$ cat src/rtl/text_console_writer.sv
// rtl/text_console_writer.sv - character stream to text RAM writer with cursor, wrap and clear sweep
module text_console_writer #(
    parameter int          NUM_COLUMNS = 40,
    parameter int          NUM_ROWS    = 15,
    parameter int          ADDR_WIDTH  = 13,
    parameter logic [7:0]  FILL_CHAR   = 8'h20,
    parameter logic [7:0]  SUBST_CHAR  = 8'h3F
) (
    input  logic                  clk,
    input  logic                  rst_n,
    input  logic                  in_valid,
    input  logic [7:0]            in_data,
    output logic                  in_ready,
    input  logic                  set_pos,
    input  logic [5:0]            set_col,
    input  logic [3:0]            set_row,
    input  logic                  clr,
    output logic                  busy,
    output logic [5:0]            cur_col,
    output logic [3:0]            cur_row,
    output logic [ADDR_WIDTH-1:0] ram_waddr,
    output logic [7:0]            ram_wdata,
    output logic                  ram_wren
);

    typedef enum logic {S_CLEAR, S_IDLE} state_t;

    localparam int                    NUM_CELLS    = NUM_COLUMNS * NUM_ROWS;
    localparam logic [ADDR_WIDTH-1:0] LP_LAST_CELL = ADDR_WIDTH'(NUM_CELLS - 1);
    localparam logic [5:0]            LP_COL_MAX   = 6'(NUM_COLUMNS - 1);
    localparam logic [3:0]            LP_ROW_MAX   = 4'(NUM_ROWS - 1);

    state_t                r_state;
    logic [ADDR_WIDTH-1:0] r_cnt;
    logic [5:0]            r_col;
    logic [3:0]            r_row;
    logic [ADDR_WIDTH-1:0] r_waddr;
    logic [7:0]            r_wdata;
    logic                  r_wren;
    logic                  r_busy;
    logic                  r_idle_rdy;

    logic                  w_in_ready;
    logic                  w_accept;
    logic [ADDR_WIDTH-1:0] w_cell_addr;
    logic [ADDR_WIDTH-1:0] w_sweep_addr;
    logic [3:0]            w_row_inc;
    logic [5:0]            w_adv_col;
    logic [3:0]            w_adv_row;
    logic [5:0]            w_tab_col;
    logic [5:0]            w_pos_col;
    logic [3:0]            w_pos_row;

    // Handshake, address and next-cursor arithmetic shared by the sequencer
    always_comb begin
        // in_ready stays low for the first IDLE cycle after a sweep so busy and ready never overlap
        w_in_ready   = r_idle_rdy && (r_state == S_IDLE) && !set_pos && !clr;
        w_accept     = in_valid && w_in_ready;
        w_cell_addr  = ADDR_WIDTH'(r_row) * ADDR_WIDTH'(NUM_COLUMNS) + ADDR_WIDTH'(r_col);
        // A clr mid-sweep restarts at cell 0 on this very edge, keeping the strobe continuous
        w_sweep_addr = clr ? '0 : r_cnt;
        w_row_inc    = (r_row >= LP_ROW_MAX) ? 4'd0 : r_row + 4'd1;
        if (r_col >= LP_COL_MAX) begin
            w_adv_col = 6'd0;
            w_adv_row = w_row_inc;
        end else begin
            w_adv_col = r_col + 6'd1;
            w_adv_row = r_row;
        end
        w_tab_col    = {r_col[5:3] + 3'd1, 3'b000};
        w_pos_col    = (set_col > LP_COL_MAX) ? LP_COL_MAX : set_col;
        w_pos_row    = (set_row > LP_ROW_MAX) ? LP_ROW_MAX : set_row;
    end

    // Clear sweep / idle command sequencer with registered RAM port and cursor
    always_ff @(posedge clk or negedge rst_n) begin
        if (!rst_n) begin
            r_state    <= S_CLEAR;
            r_cnt      <= '0;
            r_col      <= 6'd0;
            r_row      <= 4'd0;
            r_waddr    <= '0;
            r_wdata    <= 8'h00;
            r_wren     <= 1'b0;
            r_busy     <= 1'b0;
            r_idle_rdy <= 1'b0;
        end else begin
            r_wren <= 1'b0;
            case (r_state)
                S_CLEAR: begin
                    r_wren     <= 1'b1;
                    r_waddr    <= w_sweep_addr;
                    r_wdata    <= FILL_CHAR;
                    r_busy     <= 1'b1;
                    r_idle_rdy <= 1'b0;
                    if (w_sweep_addr == LP_LAST_CELL) begin
                        r_state <= S_IDLE;
                        r_cnt   <= '0;
                        r_col   <= 6'd0;
                        r_row   <= 4'd0;
                    end else begin
                        r_cnt <= w_sweep_addr + ADDR_WIDTH'(1);
                    end
                end
                default: begin
                    r_busy     <= 1'b0;
                    r_idle_rdy <= 1'b1;
                    if (clr || (w_accept && in_data == 8'h0C)) begin
                        r_state    <= S_CLEAR;
                        r_cnt      <= '0;
                        r_busy     <= 1'b1;
                        r_idle_rdy <= 1'b0;
                    end else if (set_pos) begin
                        r_col <= w_pos_col;
                        r_row <= w_pos_row;
                    end else if (w_accept) begin
                        if (in_data >= 8'h80) begin
                            r_wren  <= 1'b1;
                            r_waddr <= w_cell_addr;
                            r_wdata <= SUBST_CHAR;
                            r_col   <= w_adv_col;
                            r_row   <= w_adv_row;
                        end else if (in_data >= 8'h20 && in_data != 8'h7F) begin
                            r_wren  <= 1'b1;
                            r_waddr <= w_cell_addr;
                            r_wdata <= in_data;
                            r_col   <= w_adv_col;
                            r_row   <= w_adv_row;
                        end else begin
                            case (in_data)
                                8'h0A: begin
                                    r_col <= 6'd0;
                                    r_row <= w_row_inc;
                                end
                                8'h0D: r_col <= 6'd0;
                                8'h09: begin
                                    if (w_tab_col > LP_COL_MAX) begin
                                        r_col <= 6'd0;
                                        r_row <= w_row_inc;
                                    end else begin
                                        r_col <= w_tab_col;
                                    end
                                end
                                8'h08: begin
                                    if (r_col != 6'd0) r_col <= r_col - 6'd1;
                                end
                                default: ;
                            endcase
                        end
                    end
                end
            endcase
        end
    end

    assign in_ready  = w_in_ready;
    assign busy      = r_busy;
    assign cur_col   = r_col;
    assign cur_row   = r_row;
    assign ram_waddr = r_waddr;
    assign ram_wdata = r_wdata;
    assign ram_wren  = r_wren;

endmodule
$ cat config.mk
export PLATFORM = ihp-sg13g2
export DESIGN_NAME = text_console_writer
export DESIGN_NICKNAME = d
export VERILOG_FILES = /design/src/rtl/text_console_writer.sv
export SDC_FILE = /design/constraint.sdc
export NUM_CORES = 1
export LEC_CHECK = 0
export ABC_CLOCK_PERIOD_IN_PS = 1200
export BUFFER_PORTS_ARGS = -buffer_cell sg13g2_buf_2
export CAP_MARGIN = 40
export CELL_PAD_IN_SITES_DETAIL_PLACEMENT = 0
export CELL_PAD_IN_SITES_GLOBAL_PLACEMENT = 1
export CORE_MARGIN = 18
export CORE_UTILIZATION = 30
export CTS_BUF_LIST = sg13g2_buf_8
export CTS_CLUSTER_DIAMETER = 100
export DETAILED_ROUTE_END_ITERATION = 8
export PLACE_DENSITY = 0.66
export REMOVE_ABC_BUFFERS = 1
export SLEW_MARGIN = 40
export SYNTH_ARGS = -nofsm -noshare
export SYNTH_HDL_FRONTEND = slang
export SYNTH_SLANG_ARGS = --single-unit
$ cat constraint.sdc
create_clock -name clk -period 1.2 [get_ports clk]
set_input_delay 0.12 -clock clk [delete_from_list [all_inputs] [get_ports clk]]
set_output_delay 0.12 -clock clk [all_outputs]
set_load 0.05 [all_outputs]
### Word level (Yosys, flattened, before mapping)

Index checks and enable logic that the tools add are counted.

* register bits: 48
* logic and storage cells: 107
* output and inout port bits: 34
* input bits: 23

* equality and inequality tests: 17
* multipliers: 1
* magnitude comparators: 7
* add/subtract/negate cells: 6
* reductions and logical operators: 15
* multiplexer cells: 52

Operators by type and width (count)
* $mux W13: 10
* $mux W6: 11
* $mux W8: 6
* $mux W4: 11
* $eq A8 B4 Y1 const B: 5
* $pmux W6 S3: 1
* $add A13 B1 Y13 const B: 1
* $eq A13 B10 Y1 const B: 1
* $gt A6 B6 Y1 const B: 2
* $mux W1: 12
* $ne A6 B6 Y1 const B: 2
* $add A10 B6 Y11: 1
* $reduce_and A5 Y1: 2
* $ge A8 B6 Y1 const B: 1
* $ge A8 B8 Y1 const B: 1
* $ne A8 B7 Y1 const B: 1
* $pmux W4 S2: 1
* $mul A4 B3 Y7 const B: 1
* $ne A7 B3 Y1 const B: 1
* $add A6 B1 Y6 const B: 1
* $ge A6 B6 Y1 const B: 1
* $logic_and A1 B1 Y1: 6
* $ne A6 B2 Y1 const B: 1
* $reduce_bool A6 Y1: 1
* other kinds (14): 17

### Longest topological paths before layout

* word-level depth: 10
* mapped depth: 9
* depth with buffers taken out: 7

### Worst setup path before layout

No wires, ideal clock.

* path kind: register -> register
* start: register r_state
* end: register r_waddr[9], in the netlist ram_waddr[9]
* data arrival time: 1.260 ns
* period minus slack after synthesis: 1.380 ns
* setup time: 0.119 ns
* required time: 1.081 ns
* setup slack: -0.180 ns
* path buffers: 1
* cell stages (with the launch flop): 7
* path through: dfrbpq_1 > buf_2 > nand2b_1 > nor3_1 > nand2_1 > a21o_1 > a21o_1

* cells in the longest elaborated chain, start to end: 8
* elaborated cells on any way between the ends: 12
* classes of those cells: eq/ne: 4; mux: 1; reduce/logical: 7

RTL lines
* from (decl): line 33 `state_t r_state;`
* from (signal assigned): line 78 `r_state <= S_CLEAR;`
* from (signal assigned): line 97 `r_state <= S_IDLE;`
* from (signal assigned): line 109 `r_state <= S_CLEAR;`
* $logic_and A1 B1 Y1 * (3 in series): line 57 `w_in_ready = r_idle_rdy && (r_state == S_IDLE) && !set_pos && !clr;`
* net in_ready: line 13 `output logic in_ready,`
* $logic_and A1 B1 Y1 *: line 58 `w_accept = in_valid && w_in_ready;`
* $logic_and A1 B1 Y1: line 108 `if (clr || (w_accept && in_data == 8'h0C)) begin`
* $logic_or A1 B1 Y1: line 108
* $ne A2 B2 Y1 (no line)
* $reduce_and A4 Y1 (no line) *
* to (signal assigned): line 92 `r_waddr <= w_sweep_addr;`
* to (signal assigned): line 119 `r_waddr <= w_cell_addr;`
* to (signal assigned): line 125 `r_waddr <= w_cell_addr;`
* to (decl): line 37 `logic [ADDR_WIDTH-1:0] r_waddr;`

Mark *: on every way through the listed nets, which the timed path passes. The rest lies on a longest branch.
A chain may end at the register's enable or synchronous reset.

### Final worst setup path

* start: register r_cnt[8]
* end: register r_col[0], in the netlist cur_col[0]

* cells in the longest elaborated chain, start to end: 4

RTL lines
* from (decl): line 34 `logic [ADDR_WIDTH-1:0] r_cnt;`
* from (signal assigned): line 102 `r_cnt <= w_sweep_addr + ADDR_WIDTH'(1);`
* $mux W13: line 61 `w_sweep_addr = clr ? '0 : r_cnt;`
* $eq A13 B10 Y1: line 96 `if (w_sweep_addr == LP_LAST_CELL) begin`
* $reduce_bool A2 Y1 (no line)
* $reduce_and A5 Y1 (no line)
* to (signal assigned): line 114 `r_col <= w_pos_col;`
* to (signal assigned): line 121 `r_col <= w_adv_col;`
* to (signal assigned): line 127 `r_col <= w_adv_col;`
* to (decl): line 35 `logic [5:0] r_col;`

Every way passes these cells.

==> out/results.ini <==
[run_status]
outcome = complete, but fails checks
violations = setup timing

[critical_path]
critPathMaxFanout = 6
cp-end-kind = flop
crit_path_start_kind = flop
critPathArrivalTime_ns = 1.30
worstSetupPathType = flop to flop
crit_required_ns = 1.26

[global_route]
track_usage = 0.0638
grt_pass1_vias = 3597
grt_max_degree = 9
grt_pass1_wl_um = 23000
grt_remaining_overflow = 0
antenna_found_initial = 0

[sta]
fmax_ghz = 0.806
skew_ns = 0.00476
worst_pin_slew_ns = 0.242
drv_fanout = 0
setup_viol = 10
fin_ws_ns = -0.0414
min_period_ns = 1.24
relSlewSlack = 0.903
finalHoldViolCount = 0
slew_violations = 0
min_period_over_period = 1.03
fin_tns_setup_ns = -0.212
rsz0062_at_grt = yes

[synth]
synth_cells = 434
synth.area.top_cells = dfrbpq_1 39%, o21ai_1 7.9%, nand2_1 5.4%
synth_seq_area_share = 0.386
yosys_warnings = 1
netlist-cell-type-count = 32
yosys.area.top_type_share = 0.386
syn-cell-area_mm2 = 0.00597
synth_comb_area_leader = simple AND/OR/NAND/NOR gates
synth_xor_area_frac = 0.0487
synth.avg_cell_area_um2 = 13.8
yosys.area.top_type = dfrbpq_1
synth-seq-cells = 47
synth_simple_gate_area_frac = 0.256
synth.area.mux_share = 0.0213
synth_compound_area_frac = 0.202

[power_and_ir_drop]
ir_drop_mv = 8.71
p_leak_nw = 779
power.density_mw_per_mm2 = 428

[floorplanning]
rows = 37
ios = 57
tapCellCount = 0
die_h_um = 177
initial_core_util = 0.303
dieArea_mm2 = 0.0313
coreArea_mm2 = 0.0197
dieWidth_um = 177

[layout]
layout.nets = 636
antenna_cells = 0
final_cell_mix = 121 x buf_1, 79 x buf_2, 52 x o21ai_1
final_common_cell = buf_1
nFillCells = 1315
area_growth_pct = 28.4
drive_above_1_share = 0.201

[place]
dp_slack_ns = -0.121
detailed_place_hpwl_um = 11900
io_buffers = 55
gp_congestion = 0.498

[detailed_routing]
viasPerCell = 5.86
first_pass_iters = 4
routed-wl-metal4_um = 275
vias = 3589
wl_metal3_um = 6510
wirelength_um = 14600
wl_metal2_um = 7770
drc_errors = 0
drt_iter0_drc = 199
final_antenna_net_count = 0
routedWlPerCell_um = 23.8

[cts]
clk_latency_ns = 0.18
cts_tree = done
clk_path_buf_depth = 2
clock-root-buffer = buf_8
htreeDepth = 3
cts_sinks = 47
cts_buffers = 9
clk_pin_slew_ns = 0.03

[flow_run]
drv_cap = 0

[min_path]
min_path_type = input pin to async pin

sequential cells by signal, indices dropped and copies added, names as in the netlist:
name / cells
busy: 1
cur_col: 6
cur_row: 4
r_cnt: 13
r_idle_rdy: 1
r_state: 1
ram_waddr: 13
ram_wdata: 7
ram_wren: 1
report_power, final:
part	total, mW	switching, mW	internal, mW
Combinational	0.207	0.122	0.0849
Sequential	2.10	0.00479	2.10
Clock	0.966	0.411	0.554
Total	3.28	0.538	2.74
cell families after synthesis:
group,count (synthesis)
and+or+nand+nor,173
AOI/OAI and AO/OA,119
buffers and inverters,67
DFF,47
xor gates and xnor gates,20
muxes,7
other,1
worst max-delay path, stage by stage, from the launching register on:
cell and delay (ns):
dfrbpq_2 0.19, nor4_2 0.13, buf_2 0.11, nand4_1 0.12, buf_2 0.13, a22oi_1 0.09, buf_2 0.13, buf_8 0.09
mux2_1 0.15
final cells by class:
class	instances	area (um2)	area share
clock buffer	9	212	0.0277
clock inverter	1	5.44	0.000711
inverter	29	163	0.0213
multi-input combinational	319	3230	0.422
sequential	47	2310	0.302
tie	1	7.26	0.000947
timing repair buffer	206	1730	0.225
Yosys cell counts:
cell,instances
or2_1,4
buf_2,12
nor4_1,5
a21oi_2,2
buf_8,1
dfrbpq_1,47
o21ai_1,52
xor2_1,3
buf_4,5
buf_1,20
or4_1,1
nand3b_1,5
a221oi_1,5
nand4_1,4
nor2_2,2
nor2b_1,3
tielo,1
a22oi_1,18
mux2_1,7
a21oi_1,27
nor3_1,15
a21o_1,15
nand3_1,21
inv_1,29
and3_1,3
nor2_1,35
xnor2_1,17
nand2b_1,15
nor4_2,2
and2_1,10
nand2_1,44
and4_1,4
per-stage QoR:
step | instances | hold WS (ns) | total power [mW] | utilization | cell area, um2
floorplan | 396 | 0.176 | 2.19 | - | 5620
global placement | 589 | 0.276 | 2.32 | 0.368 | 7230
detailed placement | 589 | 0.281 | 2.32 | 0.368 | 7230
CTS | 605 | 0.131 | 3.30 | 0.383 | 7540
global route | 612 | 0.127 | 3.39 | 0.389 | 7660
finish | 612 | 0.144 | 3.28 | 0.389 | 7660
metal layers:
layer   vias up  track usage  share of wire
Metal5        -            0              0
Metal4        0            0          0.019
Metal3       66        0.103           0.45
Metal2     1637        0.159           0.53
Metal1     1886            -              -
path summary, 6_finish.rpt:
kind	start	to	slack [ns]	cells past startpoint
worst max-delay path	r_cnt[8]	cur_col[0]	-0.04	8
worst min-delay path	rst_n	ram_waddr[10]	0.14	1
worst max register to register	r_cnt[8]	cur_col[0]	-0.04	8
worst min register to register	ram_wdata[1]	ram_wdata[1]	0.28	2
max in group asynchronous	rst_n	ram_wdata[2]	0.63	3
min in group clk	set_col[4]	cur_col[4]	0.20	3
repair_timing:
action | in CTS | in global routing
setup buffers | 6 | 9
gates cloned | 0 | 0
gates resized for setup | 8 | 24
hold buffers | 0 | 0
pin swaps | 8 | 16
setup endpoints to repair | 12 | 39
(Power assumes the default switching activity.)
